The PDK used here is IHP SG13G2 with a modified .lib file: the timing, capacitance and power values were changed, while the .lef, .gds and wire RC files are unchanged. All results below are for the modified .lib, and differ from what the original PDK gives.

`src/rtl/uart_core_param_if.sv`:
```
// uart_core_param_if: system-side TX/RX word interface of the UART core
// Ports: master = system side (drives tx_valid/tx_data), slave = UART core
//   tx_valid/tx_ready/tx_data : TX word handshake into the TX FIFO
//   tx_busy                   : FIFO non-empty or frame in progress
//   rx_data/rx_valid          : received word, one-cycle valid pulse
//   rx_parity_err/rx_frame_err: error flags qualified by rx_valid
interface uart_core_param_if #(parameter int DATA_BITS = 8);
  logic tx_valid, tx_ready, tx_busy;
  logic [DATA_BITS-1:0] tx_data, rx_data;
  logic rx_valid, rx_parity_err, rx_frame_err;
  modport master(output tx_valid, tx_data, input tx_ready, tx_busy, rx_data, rx_valid, rx_parity_err, rx_frame_err);
  modport slave(input tx_valid, tx_data, output tx_ready, tx_busy, rx_data, rx_valid, rx_parity_err, rx_frame_err);
endinterface

```
`src/rtl/uart_core_param.sv`:
```
// uart_core_param: parametrised UART with TX FIFO, RX synchroniser, parity and framing checks
// Ports: clk, rst (async active-low), bus (uart_core_param_if.slave word interface),
//   tx (registered serial out, idles high), rx (async serial in),
//   loopback (only when UART_LOOPBACK_EN is defined: 1 routes the tx register into RX)
module uart_core_param #(
  parameter int CLKS_PER_BIT = 16,
  parameter int DATA_BITS = 8,
  parameter int PARITY = 0,
  parameter int STOP_BITS = 1,
  parameter int TX_DEPTH = 4
) (
  input logic clk,
  input logic rst,
`ifdef UART_LOOPBACK_EN
  input logic loopback,
`endif
  uart_core_param_if.slave bus,
  output logic tx,
  input logic rx
);
  localparam int CW = $clog2(STOP_BITS * CLKS_PER_BIT);
  localparam int BW = $clog2(DATA_BITS);
  localparam int AW = $clog2(TX_DEPTH);
  localparam logic [CW-1:0] BIT_END = CW'(CLKS_PER_BIT - 1);
  localparam logic [CW-1:0] STOP_END = CW'(STOP_BITS * CLKS_PER_BIT - 1);
  localparam logic [CW-1:0] HALF_END = CW'(CLKS_PER_BIT / 2 - 1);
  localparam logic [BW-1:0] LAST_BIT = BW'(DATA_BITS - 1);
  logic [DATA_BITS-1:0] mem [TX_DEPTH];
  logic [AW:0] wp, rp;
  logic armed, empty, full, push, pop;
  assign empty = wp == rp;
  assign full = (wp[AW] != rp[AW]) && (wp[AW-1:0] == rp[AW-1:0]);
  assign bus.tx_ready = armed && !full;
  assign push = bus.tx_valid && bus.tx_ready;
  always_ff @(posedge clk)
    if (push) mem[wp[AW-1:0]] <= bus.tx_data;
  always_ff @(posedge clk or negedge rst)
    if (!rst) begin
      wp <= '0;
      armed <= 1'b0;
    end else begin
      armed <= 1'b1;
      if (push) wp <= wp + 1'b1;
    end
  typedef enum logic [2:0] {T_IDLE, T_START, T_DATA, T_PAR, T_STOP} tx_state_t;
  tx_state_t ts;
  logic [CW-1:0] tcnt;
  logic [BW-1:0] tbit;
  logic [DATA_BITS-1:0] tsh;
  logic tpar;
  // STOP hands straight over to START when another word is queued, so frames abut
  assign pop = !empty && (ts == T_IDLE || (ts == T_STOP && tcnt == STOP_END));
  assign bus.tx_busy = !empty || ts != T_IDLE;
  always_ff @(posedge clk or negedge rst)
    if (!rst) begin
      ts <= T_IDLE;
      tcnt <= '0;
      tbit <= '0;
      tsh <= '0;
      tpar <= 1'b0;
      rp <= '0;
      tx <= 1'b1;
    end else begin
      // tx lags the state by one cycle, giving the two-edge push-to-start latency
      tx <= ts == T_START ? 1'b0 : ts == T_DATA ? tsh[0] : ts == T_PAR ? tpar : 1'b1;
      tcnt <= tcnt + 1'b1;
      if (pop) begin
        rp <= rp + 1'b1;
        tsh <= mem[rp[AW-1:0]];
        tpar <= PARITY == 1 ? ~^mem[rp[AW-1:0]] : ^mem[rp[AW-1:0]];
        ts <= T_START;
        tcnt <= '0;
      end else begin
        case (ts)
          T_IDLE: tcnt <= '0;
          T_START: if (tcnt == BIT_END) begin
            ts <= T_DATA;
            tcnt <= '0;
            tbit <= '0;
          end
          T_DATA: if (tcnt == BIT_END) begin
            tcnt <= '0;
            tsh <= tsh >> 1;
            tbit <= tbit == LAST_BIT ? '0 : tbit + 1'b1;
            if (tbit == LAST_BIT) ts <= PARITY != 0 ? T_PAR : T_STOP;
          end
          T_PAR: if (tcnt == BIT_END) begin
            ts <= T_STOP;
            tcnt <= '0;
          end
          T_STOP: if (tcnt == STOP_END) begin
            ts <= T_IDLE;
            tcnt <= '0;
          end
          default: ts <= T_IDLE;
        endcase
      end
    end
  logic rx_in, s1, s2;
`ifdef UART_LOOPBACK_EN
  assign rx_in = loopback ? tx : rx;
`else
  assign rx_in = rx;
`endif
  always_ff @(posedge clk or negedge rst)
    if (!rst) begin
      s1 <= 1'b1;
      s2 <= 1'b1;
    end else begin
      s1 <= rx_in;
      s2 <= s1;
    end
  typedef enum logic [2:0] {R_IDLE, R_START, R_DATA, R_PAR, R_STOP, R_WAIT} rx_state_t;
  rx_state_t rs;
  logic [CW-1:0] rcnt;
  logic [BW-1:0] rbit;
  logic [DATA_BITS-1:0] rsh, rdata;
  logic rpar, rv, pe, fe;
  assign bus.rx_data = rdata;
  assign bus.rx_valid = rv;
  assign bus.rx_parity_err = pe;
  assign bus.rx_frame_err = fe;
  always_ff @(posedge clk or negedge rst)
    if (!rst) begin
      rs <= R_IDLE;
      rcnt <= '0;
      rbit <= '0;
      rsh <= '0;
      rpar <= 1'b0;
      rdata <= '0;
      rv <= 1'b0;
      pe <= 1'b0;
      fe <= 1'b0;
    end else begin
      rv <= 1'b0;
      pe <= 1'b0;
      fe <= 1'b0;
      rcnt <= rcnt + 1'b1;
      case (rs)
        R_IDLE: begin
          rcnt <= '0;
          if (!s2) rs <= R_START;
        end
        // recheck at the start-bit centre; a high line here was a glitch
        R_START: if (rcnt == HALF_END) begin
          rcnt <= '0;
          rbit <= '0;
          rs <= s2 ? R_IDLE : R_DATA;
        end
        R_DATA: if (rcnt == BIT_END) begin
          rcnt <= '0;
          rsh <= {s2, rsh[DATA_BITS-1:1]};
          rbit <= rbit == LAST_BIT ? '0 : rbit + 1'b1;
          if (rbit == LAST_BIT) rs <= PARITY != 0 ? R_PAR : R_STOP;
        end
        R_PAR: if (rcnt == BIT_END) begin
          rcnt <= '0;
          rpar <= s2;
          rs <= R_STOP;
        end
        R_STOP: if (rcnt == BIT_END) begin
          rcnt <= '0;
          rv <= 1'b1;
          rdata <= rsh;
          pe <= PARITY != 0 && (rpar != (PARITY == 1 ? ~^rsh : ^rsh));
          fe <= !s2;
          rs <= s2 ? R_IDLE : R_WAIT;
        end
        // a low stop bit may be a break; re-arm only once the line is high again
        R_WAIT: begin
          rcnt <= '0;
          if (s2) rs <= R_IDLE;
        end
        default: rs <= R_IDLE;
      endcase
    end
endmodule

```
`src/flat_wrapper.sv`:
```
// flat-port wrapper written by rule: the top's interface ports become plain ports
module uart_core_param_flat 
#(
  parameter int CLKS_PER_BIT = 16,
  parameter int DATA_BITS = 8,
  parameter int PARITY = 0,
  parameter int STOP_BITS = 1,
  parameter int TX_DEPTH = 4
)
  (clk, rst, tx, rx, bus_tx_valid, bus_tx_data, bus_tx_ready, bus_tx_busy, bus_rx_data, bus_rx_valid, bus_rx_parity_err, bus_rx_frame_err);
  uart_core_param_if #(.DATA_BITS(DATA_BITS)) bus_i ();
  input logic clk;
  input logic rst;
  output logic tx;
  input logic rx;
  input wire logic [$bits(bus_i.tx_valid)-1:0] bus_tx_valid;
  input wire logic [$bits(bus_i.tx_data)-1:0] bus_tx_data;
  output wire logic [$bits(bus_i.tx_ready)-1:0] bus_tx_ready;
  output wire logic [$bits(bus_i.tx_busy)-1:0] bus_tx_busy;
  output wire logic [$bits(bus_i.rx_data)-1:0] bus_rx_data;
  output wire logic [$bits(bus_i.rx_valid)-1:0] bus_rx_valid;
  output wire logic [$bits(bus_i.rx_parity_err)-1:0] bus_rx_parity_err;
  output wire logic [$bits(bus_i.rx_frame_err)-1:0] bus_rx_frame_err;
  assign bus_i.tx_valid = bus_tx_valid;
  assign bus_i.tx_data = bus_tx_data;
  assign bus_tx_ready = bus_i.tx_ready;
  assign bus_tx_busy = bus_i.tx_busy;
  assign bus_rx_data = bus_i.rx_data;
  assign bus_rx_valid = bus_i.rx_valid;
  assign bus_rx_parity_err = bus_i.rx_parity_err;
  assign bus_rx_frame_err = bus_i.rx_frame_err;
  uart_core_param #(.CLKS_PER_BIT(CLKS_PER_BIT), .DATA_BITS(DATA_BITS), .PARITY(PARITY), .STOP_BITS(STOP_BITS), .TX_DEPTH(TX_DEPTH)) u_core (.clk(clk), .rst(rst), .bus(bus_i), .tx(tx), .rx(rx));
endmodule
```
`config.mk`:
```
export PLATFORM = ihp-sg13g2
export DESIGN_NAME = uart_core_param_flat
export DESIGN_NICKNAME = d
export VERILOG_FILES = /design/src/rtl/uart_core_param_if.sv /design/src/rtl/uart_core_param.sv /design/src/flat_wrapper.sv
export SDC_FILE = /design/constraint.sdc
export NUM_CORES = 1
export LEC_CHECK = 0
export BUFFER_PORTS_ARGS = -buffer_cell sg13g2_buf_2
export CAP_MARGIN = 25
export CORE_MARGIN = 20
export CORE_UTILIZATION = 51
export DETAILED_ROUTE_END_ITERATION = 16
export LIB_FILES = /design/modified/sg13g2_stdcell_typ_1p20V_25C.lib
export PLACE_DENSITY = 0.71
export SLEW_MARGIN = 0
export SYNTH_ARGS = -nofsm -noshare
export SYNTH_HDL_FRONTEND = slang
export SYNTH_SLANG_ARGS = --single-unit
```
`constraint.sdc`:
```
create_clock -name clk -period 1.84 [get_ports clk]
set_clock_uncertainty 0.1 [all_clocks]
set_input_delay 0.46 -clock clk [delete_from_list [all_inputs] [get_ports clk]]
set_output_delay 0.46 -clock clk [all_outputs]
set_load 0.01 [all_outputs]
```
`ihp-sg13g2_excerpts/config.mk`:
```
# Some lines of ihp-sg13g2/config.mk
# The design's config.mk overrides what is set with ?=.
export DONT_USE_CELLS += \
sg13g2_lgcp_1 \
sg13g2_sighold \
sg13g2_slgcp_1 \
sg13g2_dfrbp_2
export IO_PLACER_V ?= Metal2
export IO_PLACER_H ?= Metal3
export CORE_MARGIN ?= 17.5
export PLACE_DENSITY ?= 0.65
export MIN_ROUTING_LAYER    ?= Metal2
export MAX_ROUTING_LAYER    ?= Metal5
```
`ihp-sg13g2_excerpts/tech.lef`:
```
# Some lines of ihp-sg13g2/lef/sg13g2_tech.lef
LAYER Metal1
  TYPE ROUTING ;
  DIRECTION HORIZONTAL ;
  PITCH 0.42 ;
  WIDTH 0.16 ;
END Metal1
LAYER Metal2
  TYPE ROUTING ;
  DIRECTION VERTICAL ;
  PITCH 0.48 ;
  WIDTH 0.20 ;
END Metal2
LAYER Metal3
  TYPE ROUTING ;
  DIRECTION HORIZONTAL ;
  PITCH 0.42 ;
  WIDTH 0.20 ;
END Metal3
LAYER Metal4
  TYPE ROUTING ;
  DIRECTION VERTICAL ;
  PITCH 0.48 ;
  WIDTH 0.20 ;
END Metal4
LAYER Metal5
  TYPE ROUTING ;
  DIRECTION HORIZONTAL ;
  PITCH 0.42 ;
  WIDTH 0.20 ;
END Metal5
# Some lines of ihp-sg13g2/lef/sg13g2_stdcell.lef
SITE CoreSite
  CLASS CORE ;
  SIZE 0.48 BY 3.78 ;
END CoreSite
```
`ihp-sg13g2_excerpts/setRC.tcl`:
```
# Some lines of ihp-sg13g2/setRC.tcl
# Resistance in kohm and capacitance in pF, per um of wire. Final timing uses extracted values instead.
set_layer_rc -layer Metal2 -resistance 2.53519E-03 -capacitance 1.69121E-04
set_layer_rc -layer Metal3 -resistance 1.54329E-03 -capacitance 1.82832E-04
set_layer_rc -layer Metal4 -resistance 6.31424E-04 -capacitance 1.66454E-04
set_layer_rc -layer Metal5 -resistance 6.84051E-04 -capacitance 8.57431E-05
set_wire_rc -signal -resistance 2.07259E-03 -capacitance 1.73072E-04
set_wire_rc -clock -resistance 2.48603E-03 -capacitance 1.44812E-04
```
`ihp-sg13g2_excerpts/modified/cells.lib`:
```
/* modified .lib (not the original values) */
/* Excerpt of the modified library that the flow read. Cells: for some kinds of gate, the type with
   the most total area after synthesis. Some cells of the worst setup path after synthesis are
   included. Delay tables are given for some arcs of that path, cut to the rows and columns near its
   slews and loads. Where several tables fit an arc's edges, the slowest sets its delay; tables that
   set no delay on this path are left out. The other tables are samples, cut to their first index
   points. Other cells, attributes and tables are omitted. */
/* /design/modified/sg13g2_stdcell_typ_1p20V_25C.lib (modified) */
library (sg13g2_stdcell_typ_1p20V_25C) {
  delay_model : table_lookup;
  capacitive_load_unit (1,pf);
  leakage_power_unit : "1pW";
  time_unit : "1ns";
  voltage_unit : "1V";
  nom_voltage : 1.2;
  power_lut_template (POWER_7x7ds1) {
    variable_1 : input_transition_time;
    variable_2 : total_output_net_capacitance;
  }
  lu_table_template (TIMING_DELAY_7x7ds1) {
    variable_1 : input_net_transition;
    variable_2 : total_output_net_capacitance;
  }
  power_lut_template (passive_POWER_7x1ds1) {
    variable_1 : input_transition_time;
  }
  cell (sg13g2_a21oi_1) {
    area : 9.072;
    cell_leakage_power : 155.689;
    pin (Y) {
      direction : "output";
      function : "!((A1*A2)+B1)";
      timing () {
        related_pin : "A1";
        timing_sense : negative_unate;
        timing_type : combinational;
        cell_rise (TIMING_DELAY_7x7ds1) {
          index_1 ("0.0186, 0.0966, 0.174");
          index_2 ("0.001, 0.0234, 0.039");
          values ( \
            "0.0342444, 0.130453, 0.196177", \
            "0.0530329, 0.154148, 0.220182", \
            "0.0633177, 0.17407, 0.240944" \
          );
        }
      }
    }
    pin (A1) {
      direction : "input";
      capacitance : 0.00247141;
      rise_capacitance : 0.00244845;
      fall_capacitance : 0.00249437;
    }
    pin (A2) {
      direction : "input";
      capacitance : 0.00250058;
      rise_capacitance : 0.00253857;
      fall_capacitance : 0.00246259;
    }
    pin (B1) {
      direction : "input";
      capacitance : 0.0023602;
      rise_capacitance : 0.00241802;
      fall_capacitance : 0.00230239;
    }
  }
  cell (sg13g2_and2_1) {
    area : 9.072;
    cell_leakage_power : 185.774;
    pin (X) {
      direction : "output";
      function : "(A*B)";
      timing () {
        related_pin : "B";
        timing_sense : positive_unate;
        timing_type : combinational;
        cell_rise (TIMING_DELAY_7x7ds1) {
          index_1 ("0.0186, 0.0966");
          index_2 ("0.001, 0.0234");
          values ( \
            "0.0864546, 0.170443", \
            "0.124174, 0.209125" \
          );
        }
      }
    }
    pin (A) {
      direction : "input";
      capacitance : 0.00188149;
      rise_capacitance : 0.00188283;
      fall_capacitance : 0.00188015;
    }
    pin (B) {
      direction : "input";
      capacitance : 0.00187673;
      rise_capacitance : 0.00191623;
      fall_capacitance : 0.00183723;
    }
  }
  cell (sg13g2_buf_8) {
    area : 23.5872;
    cell_leakage_power : 879.716;
    pin (X) {
      direction : "output";
      function : "A";
      timing () {
        related_pin : "A";
        timing_sense : positive_unate;
        timing_type : combinational;
        cell_fall (TIMING_DELAY_7x7ds1) {
          index_1 ("0.0966, 0.174, 0.3294");
          index_2 ("0.001, 0.1872");
          values ( \
            "0.136269, 0.227053", \
            "0.169914, 0.263641", \
            "0.218517, 0.318891" \
          );
        }
      }
    }
    pin (A) {
      direction : "input";
      capacitance : 0.00650999;
      rise_capacitance : 0.00661873;
      fall_capacitance : 0.00640127;
    }
  }
  cell (sg13g2_dfrbpq_1) {
    area : 48.9888;
    cell_leakage_power : 536.042;
    pin (Q) {
      direction : "output";
      function : "IQ";
      timing () {
        related_pin : "CLK";
        timing_sense : non_unate;
        timing_type : rising_edge;
        cell_fall (TIMING_DELAY_7x7ds1) {
          index_1 ("0.0186, 0.0966");
          index_2 ("0.001, 0.0234");
          values ( \
            "0.165085, 0.223756", \
            "0.205327, 0.264133" \
          );
        }
      }
    }
    pin (CLK) {
      direction : "input";
      capacitance : 0.00199417;
      rise_capacitance : 0.00213793;
      fall_capacitance : 0.00182645;
      internal_power () {
        rise_power (passive_POWER_7x1ds1) {
          index_1 ("0.0186, 0.0966, 0.174");
          values ( \
            "0.00961072, 0.00927463, 0.0092976" \
          );
        }
      }
    }
    pin (D) {
      direction : "input";
      capacitance : 0.00102213;
      rise_capacitance : 0.00101486;
      fall_capacitance : 0.0010294;
    }
    pin (RESET_B) {
      direction : "input";
      capacitance : 0.0036624;
      rise_capacitance : 0.00366954;
      fall_capacitance : 0.00365643;
    }
    ff (IQ,IQN) {
      clear : "RESET_B'";
      clocked_on : "CLK";
      next_state : "D";
    }
  }
  cell (sg13g2_inv_1) {
    area : 5.4432;
    cell_leakage_power : 94.5048;
    pin (Y) {
      direction : "output";
      function : "!(A)";
      timing () {
        related_pin : "A";
        timing_sense : negative_unate;
        timing_type : combinational;
        cell_rise (TIMING_DELAY_7x7ds1) {
          index_1 ("0.0186, 0.0966, 0.174");
          index_2 ("0.001, 0.0234");
          values ( \
            "0.0189195, 0.0781051", \
            "0.0366467, 0.117189", \
            "0.0455026, 0.148148" \
          );
        }
      }
    }
    pin (A) {
      direction : "input";
      capacitance : 0.00220794;
      rise_capacitance : 0.00224778;
      fall_capacitance : 0.0021681;
    }
  }
  cell (sg13g2_mux2_1) {
    area : 18.144;
    cell_leakage_power : 268.51;
    pin (X) {
      direction : "output";
      function : "(!S*A0)+(S*A1)";
      timing () {
        related_pin : "A0";
        timing_sense : positive_unate;
        timing_type : combinational;
        cell_rise (TIMING_DELAY_7x7ds1) {
          index_1 ("0.0186, 0.0966, 0.174");
          index_2 ("0.001, 0.0234");
          values ( \
            "0.06221, 0.117818", \
            "0.0901744, 0.146045", \
            "0.109204, 0.165778" \
          );
        }
      }
      internal_power () {
        related_pin : "S";
        rise_power (POWER_7x7ds1) {
          index_1 ("0.0186, 0.0966, 0.174");
          index_2 ("0.001, 0.0234");
          values ( \
            "0.00789679, 0.00822791", \
            "0.00781732, 0.00813166", \
            "0.00779018, 0.00804292" \
          );
        }
      }
    }
    pin (A0) {
      direction : "input";
      capacitance : 0.00272494;
      rise_capacitance : 0.00276655;
      fall_capacitance : 0.00268332;
    }
    pin (A1) {
      direction : "input";
      capacitance : 0.00282692;
      rise_capacitance : 0.00286836;
      fall_capacitance : 0.00278547;
    }
    pin (S) {
      direction : "input";
      capacitance : 0.0049493;
      rise_capacitance : 0.00499466;
      fall_capacitance : 0.00490395;
    }
  }
  cell (sg13g2_nand2_1) {
    area : 7.2576;
    cell_leakage_power : 73.9335;
    pin (Y) {
      direction : "output";
      function : "!(A*B)";
    }
    pin (A) {
      direction : "input";
      capacitance : 0.00193357;
      rise_capacitance : 0.00196152;
      fall_capacitance : 0.00190563;
    }
    pin (B) {
      direction : "input";
      capacitance : 0.00199534;
      rise_capacitance : 0.00207434;
      fall_capacitance : 0.00191633;
    }
  }
  cell (sg13g2_nand3b_1) {
    area : 12.7008;
    pin (Y) {
      direction : "output";
      function : "!(!A_N*B*C)";
      timing () {
        related_pin : "C";
        timing_sense : negative_unate;
        timing_type : combinational;
        cell_rise (TIMING_DELAY_7x7ds1) {
          index_1 ("0.0186, 0.0966");
          index_2 ("0.001, 0.0234");
          values ( \
            "0.0349757, 0.106695", \
            "0.0689609, 0.15523" \
          );
        }
      }
    }
    pin (A_N) {
      direction : "input";
      capacitance : 0.00148912;
      rise_capacitance : 0.00150919;
      fall_capacitance : 0.00146904;
    }
    pin (B) {
      direction : "input";
      capacitance : 0.00199197;
      rise_capacitance : 0.00206279;
      fall_capacitance : 0.00192114;
    }
    pin (C) {
      direction : "input";
      capacitance : 0.00200319;
      rise_capacitance : 0.00208447;
      fall_capacitance : 0.00192192;
    }
  }
  cell (sg13g2_nor2b_1) {
    area : 9.072;
    cell_leakage_power : 148.494;
    pin (Y) {
      direction : "output";
      function : "!(A+!B_N)";
      timing () {
        related_pin : "A";
        timing_sense : negative_unate;
        timing_type : combinational;
        cell_rise (TIMING_DELAY_7x7ds1) {
          index_1 ("0.0186, 0.0966");
          index_2 ("0.001, 0.0234");
          values ( \
            "0.0445057, 0.211791", \
            "0.0734002, 0.256234" \
          );
        }
      }
    }
    pin (A) {
      direction : "input";
      capacitance : 0.00263113;
      rise_capacitance : 0.00269764;
      fall_capacitance : 0.00256462;
    }
    pin (B_N) {
      direction : "input";
      capacitance : 0.00203934;
      rise_capacitance : 0.00206652;
      fall_capacitance : 0.00201217;
    }
  }
  cell (sg13g2_o21ai_1) {
    area : 9.072;
    cell_leakage_power : 159.566;
    pin (Y) {
      direction : "output";
      function : "!((A1+A2)*B1)";
      timing () {
        related_pin : "A1";
        timing_sense : negative_unate;
        timing_type : combinational;
        cell_rise (TIMING_DELAY_7x7ds1) {
          index_1 ("0.0186, 0.0966, 0.174");
          index_2 ("0.001, 0.0234");
          values ( \
            "0.0675099, 0.225863", \
            "0.0963018, 0.258592", \
            "0.115023, 0.286603" \
          );
        }
      }
    }
    pin (A1) {
      direction : "input";
      capacitance : 0.00256238;
      rise_capacitance : 0.00263278;
      fall_capacitance : 0.00249198;
    }
    pin (A2) {
      direction : "input";
      capacitance : 0.00253886;
      rise_capacitance : 0.00268093;
      fall_capacitance : 0.00239678;
    }
    pin (B1) {
      direction : "input";
      capacitance : 0.00243932;
      rise_capacitance : 0.00250771;
      fall_capacitance : 0.00237093;
    }
  }
  cell (sg13g2_or3_1) {
    area : 12.7008;
    cell_leakage_power : 170.692;
    pin (X) {
      direction : "output";
      function : "(A+B+C)";
      timing () {
        related_pin : "A";
        timing_sense : positive_unate;
        timing_type : combinational;
        cell_rise (TIMING_DELAY_7x7ds1) {
          index_1 ("0.0186, 0.0966");
          index_2 ("0.001, 0.0234");
          values ( \
            "0.0671387, 0.137485", \
            "0.10966, 0.180416" \
          );
        }
      }
    }
    pin (A) {
      direction : "input";
      capacitance : 0.00186785;
      rise_capacitance : 0.00187546;
      fall_capacitance : 0.00186024;
    }
    pin (B) {
      direction : "input";
      capacitance : 0.00181989;
      rise_capacitance : 0.00184635;
      fall_capacitance : 0.00179343;
    }
    pin (C) {
      direction : "input";
      capacitance : 0.00173022;
      rise_capacitance : 0.00179956;
      fall_capacitance : 0.00166088;
    }
  }
  cell (sg13g2_tiehi) {
    area : 7.2576;
    cell_leakage_power : 83.6152;
    pin (L_HI) {
      direction : "output";
      function : "1";
    }
  }
  cell (sg13g2_xnor2_1) {
    area : 14.5152;
    cell_leakage_power : 202.558;
    pin (Y) {
      direction : "output";
      function : "!(A^B)";
      timing () {
        related_pin : "A";
        timing_sense : positive_unate;
        timing_type : combinational;
        when : "B";
        cell_fall (TIMING_DELAY_7x7ds1) {
          index_1 ("0.0186, 0.0966");
          index_2 ("0.001, 0.0234, 0.039");
          values ( \
            "0.100382, 0.236809, 0.32744", \
            "0.150495, 0.287209, 0.378049" \
          );
        }
      }
      internal_power () {
        related_pin : "B";
        rise_power (POWER_7x7ds1) {
          index_1 ("0.0186, 0.0966, 0.174");
          index_2 ("0.001, 0.0234");
          values ( \
            "0.00747738, 0.0074463", \
            "0.00716042, 0.00730861", \
            "0.00716567, 0.00732172" \
          );
        }
      }
    }
    pin (A) {
      direction : "input";
      capacitance : 0.00427256;
      rise_capacitance : 0.00429778;
      fall_capacitance : 0.00424734;
    }
    pin (B) {
      direction : "input";
      capacitance : 0.00386712;
      rise_capacitance : 0.0038833;
      fall_capacitance : 0.00385093;
    }
  }
}
```
(results with the modified .lib)
# [Yosys cells after proc, flatten, opt, wreduce, memory -nomap -nowiden]
# Memories as Yosys holds them, arrays and structs flattened.
# Cells that the tools add are included.
[classes] n_eq_ne=32 bitwise_logic=1 muxes=42 addsub=6 reduce_logical=28
[ops] operator="$mux 3" n=19
[ops] operator="$mux 8" n=3
[ops] operator="$ne 2x1->1 const B" n=9
[ops] operator="$pmux 3 s6" n=1
[ops] operator="$mux 4" n=4
[ops] operator="$eq 3x3->1 const B" n=5
[ops] operator="$pmux 3 s5" n=1
[ops] operator="$add 3x1->3 const B" n=4
[ops] operator="$eq 3x2->1 const B" n=4
[ops] operator="$pmux 3 s2" n=2
[ops] operator="$pmux 4 s3" n=1
[ops] operator="$mux 1" n=9
[ops] operator="$ne 3x1->1 const B" n=3
[ops] operator="$add 4x1->4 const B" n=2
[ops] operator="$eq 4x4->1 const B" n=2
[ops] operator="$pmux 4 s2" n=1
[ops] operator="$reduce_bool 2->1" n=4
[ops] operator="$reduce_xor 8->1" n=1
[ops] operator="$reduce_and 7->1" n=1
[ops] operator="$eq 3x1->1 const B" n=2
[ops] operator="$logic_not 3->1" n=2
[ops] operator="$ne 3x2->1 const B" n=2
[ops] operator="$reduce_and 2->1" n=3
[ops] operator="$reduce_and 6->1" n=1
[ops] operator="16 further kinds" n=23
[word_totals] reg_bits=57 out_inout_bits=14 mem_bits_rw=32 in_bits=12 mem_count=1
[mem_list] memory="u_core.mem" depth=4 width=8 rd=1 rd_ports_with_merged_regs=0 wr=1 line="uart_core_param.sv:28" source="logic [DATA_BITS-1:0] mem [TX_DEPTH];"

# [Logic depth before layout (Yosys ltp)]
[depth] ltp_word=7 ltp_mapped=8 ltp_nobuf=5

# [Worst setup path after synthesis]
# OpenSTA, ideal clock, no wires.
[synth_timing] path_kind="reg2reg" start="register u_core.rp[1]" end="register u_core.wp[2]" t_required_ns=1.605 setup_time_ns=0.135 stages_incl_launch_ff=8 synth_period_minus_slack_ns=1.327 arrival_time_ns=1.092 path_slack_ns=0.513 path_cell_list="dfrbpq_1 buf_16 xnor2_1 nand3b_1 and2_1 nand4_1 buf_8 xnor2_1"
[synth_between] elab_chain_len=5
[synth_lines] item="from (decl)" line="uart_core_param.sv:29" source="logic [AW:0] wp, rp;"
[synth_lines] item="from (signal assigned)" line="uart_core_param.sv:68" source="rp <= rp + 1'b1;"
[synth_lines] item="$eq 2x2->1" line="uart_core_param.sv:32" source="assign full = (wp[AW] != rp[AW]) && (wp[AW-1:0] == rp[AW-1:0]);"
[synth_lines] item="$logic_and 1x1->1" line="uart_core_param.sv:32"
[synth_lines] item="$logic_not 1->1" line="uart_core_param.sv:33" source="assign bus.tx_ready = armed && !full;"
[synth_lines] item="$logic_and 1x1->1" line="uart_core_param.sv:33"
[synth_lines] item="named net bus_tx_ready" line="flat_wrapper.sv:18" source="output wire logic [$bits(bus_i.tx_ready)-1:0] bus_tx_ready;"
[synth_lines] item="$logic_and 1x1->1" line="uart_core_param.sv:34" source="assign push = bus.tx_valid && bus.tx_ready;"
[synth_lines] item="to (signal assigned)" line="uart_core_param.sv:43" source="if (push) wp <= wp + 1'b1;"
[synth_lines] item="to (decl)" line="uart_core_param.sv:29"
# The timed path passes the listed nets, and every way through them passes these cells.
# A chain may end at the register's enable or synchronous reset.

# [Worst setup path in the final report]
[layout_timing] start="register u_core.rp[0]" end="output port bus_tx_busy"
[layout_between] elab_chain_len=3
[layout_lines] item="$eq 3x3->1" line="uart_core_param.sv:31" source="assign empty = wp == rp;"
[layout_lines] item="$logic_not 1->1" line="uart_core_param.sv:53" source="assign bus.tx_busy = !empty || ts != T_IDLE;"
[layout_lines] item="$logic_or 1x1->1" line="uart_core_param.sv:53"
[layout_lines] item="to (decl)" line="flat_wrapper.sv:19" source="output wire logic [$bits(bus_i.tx_busy)-1:0] bus_tx_busy;"
# Every way passes these cells.

# [Cells and area after synthesis, for the excerpt's cell types]
[synth_cell_usage] lib_cell="dfrbpq_1" n=89 area_um2=4360.0
[synth_cell_usage] lib_cell="mux2_1" n=51 area_um2=925.3
[synth_cell_usage] lib_cell="xnor2_1" n=16 area_um2=232.2
[synth_cell_usage] lib_cell="a21oi_1" n=23 area_um2=208.7
[synth_cell_usage] lib_cell="nor2b_1" n=17 area_um2=154.2
[synth_cell_usage] lib_cell="o21ai_1" n=17 area_um2=154.2
[synth_cell_usage] lib_cell="buf_8" n=6 area_um2=141.5
[synth_cell_usage] lib_cell="and2_1" n=8 area_um2=72.6
[synth_cell_usage] lib_cell="inv_1" n=13 area_um2=70.8
[synth_cell_usage] lib_cell="nand2_1" n=9 area_um2=65.3
[synth_cell_usage] lib_cell="nand3b_1" n=4 area_um2=50.8
[synth_cell_usage] lib_cell="or3_1" n=2 area_um2=25.4
[synth_cell_usage] lib_cell="tiehi" n=1 area_um2=7.3
[synth_cell_usage] lib_cell="types not in the excerpt (20)" n=83 area_um2=1123.0
[synth_cell_usage] lib_cell="total" n=339 area_um2=7591.3

# [Worst setup path after synthesis, arc by arc]
# OpenSTA, ideal clock, no wires.
[synth_launch] path_kind="reg2reg" launch_clk_at_ns=0.0000
[synth_path_arcs] lib_cell="dfrbpq_1" pins="CLK -> Q" edges="rise -> fall" input_slew_ns=0.0000 fanout=1 output_load_pF=0.0127 arc_delay_ns=0.1862 t_out_ns=0.1862
[synth_path_arcs] lib_cell="buf_16" pins="A -> X" edges="fall -> fall" input_slew_ns=0.0515 fanout=10 output_load_pF=0.0453 arc_delay_ns=0.1179 t_out_ns=0.3041
[synth_path_arcs] lib_cell="xnor2_1" pins="A -> Y" edges="fall -> fall" input_slew_ns=0.0347 fanout=2 output_load_pF=0.0038 arc_delay_ns=0.1274 t_out_ns=0.4316
[synth_path_arcs] lib_cell="nand3b_1" pins="C -> Y" edges="fall -> rise" input_slew_ns=0.0627 fanout=2 output_load_pF=0.0040 arc_delay_ns=0.0649 t_out_ns=0.4965
[synth_path_arcs] lib_cell="and2_1" pins="B -> X" edges="rise -> rise" input_slew_ns=0.0506 fanout=2 output_load_pF=0.0121 arc_delay_ns=0.1437 t_out_ns=0.6402
[synth_path_arcs] lib_cell="nand4_1" pins="D -> Y" edges="rise -> fall" input_slew_ns=0.0756 fanout=1 output_load_pF=0.0064 arc_delay_ns=0.1613 t_out_ns=0.8015
[synth_path_arcs] lib_cell="buf_8" pins="A -> X" edges="fall -> fall" input_slew_ns=0.1311 fanout=9 output_load_pF=0.0431 arc_delay_ns=0.1721 t_out_ns=0.9736
[synth_path_arcs] lib_cell="xnor2_1" pins="B -> Y" edges="fall -> fall" input_slew_ns=0.0482 fanout=1 output_load_pF=0.0010 arc_delay_ns=0.1187 t_out_ns=1.0923
[synth_path_end] arrival_time_ns=1.0923 t_required_ns=1.6052 path_slack_ns=0.5129

(results with the modified .lib)
==> impl_metrics.tcl <==
set metrics [dict create \
    outcome "complete, but fails checks" \
    violations "fanout limit" \
    drt_iter0_drc 114 \
    drv_fanout 1 \
    num_rows 31 \
    maxCapViolCount 0 \
    finalSetupViolations 0 \
    synth_seq_area_share 0.574 \
    max_freq_ghz 0.569 \
    hp-class "in -> reg" \
    synth_flop_cell "dfrbpq_1" \
    cts_made_buffers 17 \
    nets 440 \
    cts_hold_buf 0 \
    globalplace.congestion 0.477 \
    fp.dieW_um 162 \
    seqPwrFrac 0.576 \
    syn2layout_area_growth_pct 10.7 \
    grt_max_degree 17 \
    crit_path_start_kind "flip-flop" \
    required_ps 1280 \
    synthDistinctLibCells 33 \
    ys_warn_count 1 \
    initial_core_util 0.533 \
    pre_cts_ws_ps 158 \
    grtUsageTotal 0.0567 \
    worstPathMaxFanout 3 \
    finalCriticalPeriod_ps 1760 \
    grt_pass1_vias 2740 \
    wl_per_cell_um 23.8 \
    powerDensity_nw_per_um2 682 \
    place_area_um2 7900 \
    clkPwrFrac 0.161 \
    fin_crit_sh 0.956 \
    switching_share 0.226 \
    p_int_uw 4430 \
    fin_ws_ps 81.5 \
    diodes 0 \
    endpoint_kind "primary output" \
    worst_pin_slew_ps 369 \
    final_cells 433 \
    p_leak_uw 0.566 \
    synth_area_leaders "dfrbpq_1 (57%), mux2_1 (12%), mux4_1 (4.0%), xnor2_1 (3.1%), a21oi_1 (2.7%)" \
    core_um2 14200 \
    synth_top_area_frac 0.574 \
    ys_seq_elements 89 \
    criticalPathCategory "reg -> out" \
    cts_buffer_depth 2 \
    drv_slew 0 \
    clk_latency_ps 430 \
    finalHoldViolCount 0 \
    synthCells 339 \
    rr_worst_depth 7 \
    antenna_left 0 \
    ir_drop_mv 6.50 \
    crit_arrival_ps 1200 \
    tritoncts "done" \
    pwr-share-comb 0.263 \
    grt_pass1_wl_um 17000 \
    via_count 2510 \
    die_area_um2 26200 \
    synth.largest_area_cell "dfrbpq_1" \
    wl_um 10300 \
    firstDrtPassIters 4 \
    slew_headroom 0.853 \
    viasPerCell 5.80 \
    clock_sinks 89 \
    fillers 722 \
    hold_depth 2 \
    drive_gt1_frac 0.136 \
    p_sw_uw 1300 \
    taps 0 \
    clk_pin_slew_worst_paths_ps 50 \
    cts_max_level 4 \
    cts_root_buffer "buf_4" \
    portBuffers 24 \
    die_y_um 162 \
    place_hpwl_um 7530 \
    grt-ovfl-total 0 \
    postSynthAreaPerCell_um2 22.4 \
    drc 0 \
    syn_area_um2 7590 \
    antenna_found_initial 0 \
    dpl.cell_count 403 \
    ios 26 \
    rsz0062_at_grt "yes" \
    final_area_um2 8400 \
]
[critical path, cell delays in order, from the launching register on]
cell and delay (ps):
dfrbpq_2 220, xnor2_1 150, and3_1 200, nand2_2 60, buf_2 130
[registers in the layout, indices dropped and copies added, names as in the netlist]
signal	cells
u_core.armed	1
u_core.bus.rx_data	8
u_core.bus.rx_frame_err	1
u_core.bus.rx_valid	1
u_core.mem	32
u_core.rbit	3
u_core.rcnt	4
u_core.rp	3
u_core.rs	3
u_core.rsh	8
u_core.s1	1
u_core.s2	1
u_core.tbit	3
u_core.tcnt	4
u_core.tpar	1
u_core.ts	3
u_core.tsh	8
u_core.tx	1
u_core.wp	3
[stage by stage]
| step | util | power [µW] | TNS [ps] | hold WS, ps |
|---|---|---|---|---|
| 3_5_place_dp | 0.555 | 4810 | 0 | 96.1 |
| 3_3_place_gp | 0.555 | 4740 | 0 | 95.7 |
| 6_report | 0.590 | 5730 | 0 | 49.9 |
| 4_1_cts | 0.586 | 5730 | 0 | 39.9 |
| 5_1_grt | 0.590 | 6030 | -82.5 | 9.23 |
| 2_1_floorplan | - | 4560 | 0 | 95.3 |
[cells in the final DEF (no fill, tap or decap), types with 5 or more instances in the layout]
| cell type | instances |
|---|---|
| nor2_1 | 20 |
| mux2_1 | 51 |
| and2_1 | 8 |
| xnor2_1 | 16 |
| tiehi | 33 |
| inv_1 | 20 |
| nand2b_1 | 6 |
| buf_8 | 17 |
| buf_2 | 31 |
| buf_1 | 27 |
| a21oi_1 | 23 |
| nand2_1 | 8 |
| nand3_1 | 6 |
| mux4_1 | 8 |
| dfrbpq_1 | 86 |
| o21ai_1 | 17 |
| xor2_1 | 5 |
| nor3_2 | 5 |
| nor2b_1 | 17 |
[cell families (layout without fill, tap and decap cells)]
kind of cell | after synthesis | in the layout | synth area share
buf+inv | 34 | 96 | 0.0578
mux | 59 | 59 | 0.162
simple gates | 89 | 89 | 0.108
flops | 89 | 89 | 0.574
compound gates | 45 | 45 | 0.0554
xor+xnor | 21 | 21 | 0.0402
other cells | 2 | 34 | 0.00191
[synth_stat cells (3+ instances only)]
cell type	n
buf_8	6
nor2_1	20
a21oi_1	23
mux2_1	51
mux4_1	8
dfrbpq_1	89
buf_2	3
nand3_1	6
and2_1	8
inv_1	13
nor3_2	4
o21ai_1	17
xor2_1	5
nand3b_1	4
a22oi_1	4
nand2b_1	6
xnor2_1	16
nor2b_1	17
nor3_1	5
nand2_1	9
buf_1	5
buf_4	5
[power by group through the flow]
| stage | Clock (µW) | Sequential (µW) | Combinational, µW |
|---|---|---|---|
| after floorplan | 0 | 3240 | 1320 |
| after global placement | 0 | 3330 | 1410 |
| after detailed placement | 0 | 3350 | 1460 |
| after CTS | 946 | 3320 | 1460 |
| after global routing | 1010 | 3350 | 1660 |
| final | 922 | 3300 | 1510 |
[layout make-up]
| cell class | instances | area (µm²) | share of cell area |
|---|---|---|---|
| Sequential cell | 89 | 4370 | 0.520 |
| Multi-Input combinational cell | 214 | 2790 | 0.332 |
| Inverter | 13 | 70.8 | 0.00842 |
| Clock inverter | 7 | 38.1 | 0.00453 |
| Clock buffer | 17 | 392 | 0.0466 |
| Timing Repair Buffer | 59 | 501 | 0.0596 |
| Tie cell | 34 | 247 | 0.0294 |
[worst paths after layout]
| path | from | to | slack (ps) |
|---|---|---|---|
| setup reg to reg | u_core.wp[2] | u_core.mem[1][3] | 190 |
| hold / removal | rx | u_core.s1 | 50 |
| setup / recovery | u_core.rp[0] | bus_tx_busy | 80 |
| max in group asynchronous | rst | u_core.ts[2] | 900 |
| hold reg to reg | u_core.s1 | u_core.s2 | 110 |
| min in group asynchronous | rst | u_core.bus.rx_data[7] | 190 |
[metal layers]
metal / GRT usage / wire length, µm / share of wire
Metal5: 0 / 0 / 0
Metal4: 0 / 68 / 0.0066
Metal3: 0.0931 / 4500 / 0.44
Metal2: 0.139 / 5730 / 0.56
[timing repair]
item | CTS | global route
endpoints found under the hold margin | 0 | 0
setup buffers | 0 | 6
pin swaps | 0 | 5
gates resized for setup | 3 | 3
gates cloned | 0 | 0
setup endpoints to repair | 2 | 2
(Power assumes the default switching activity.)
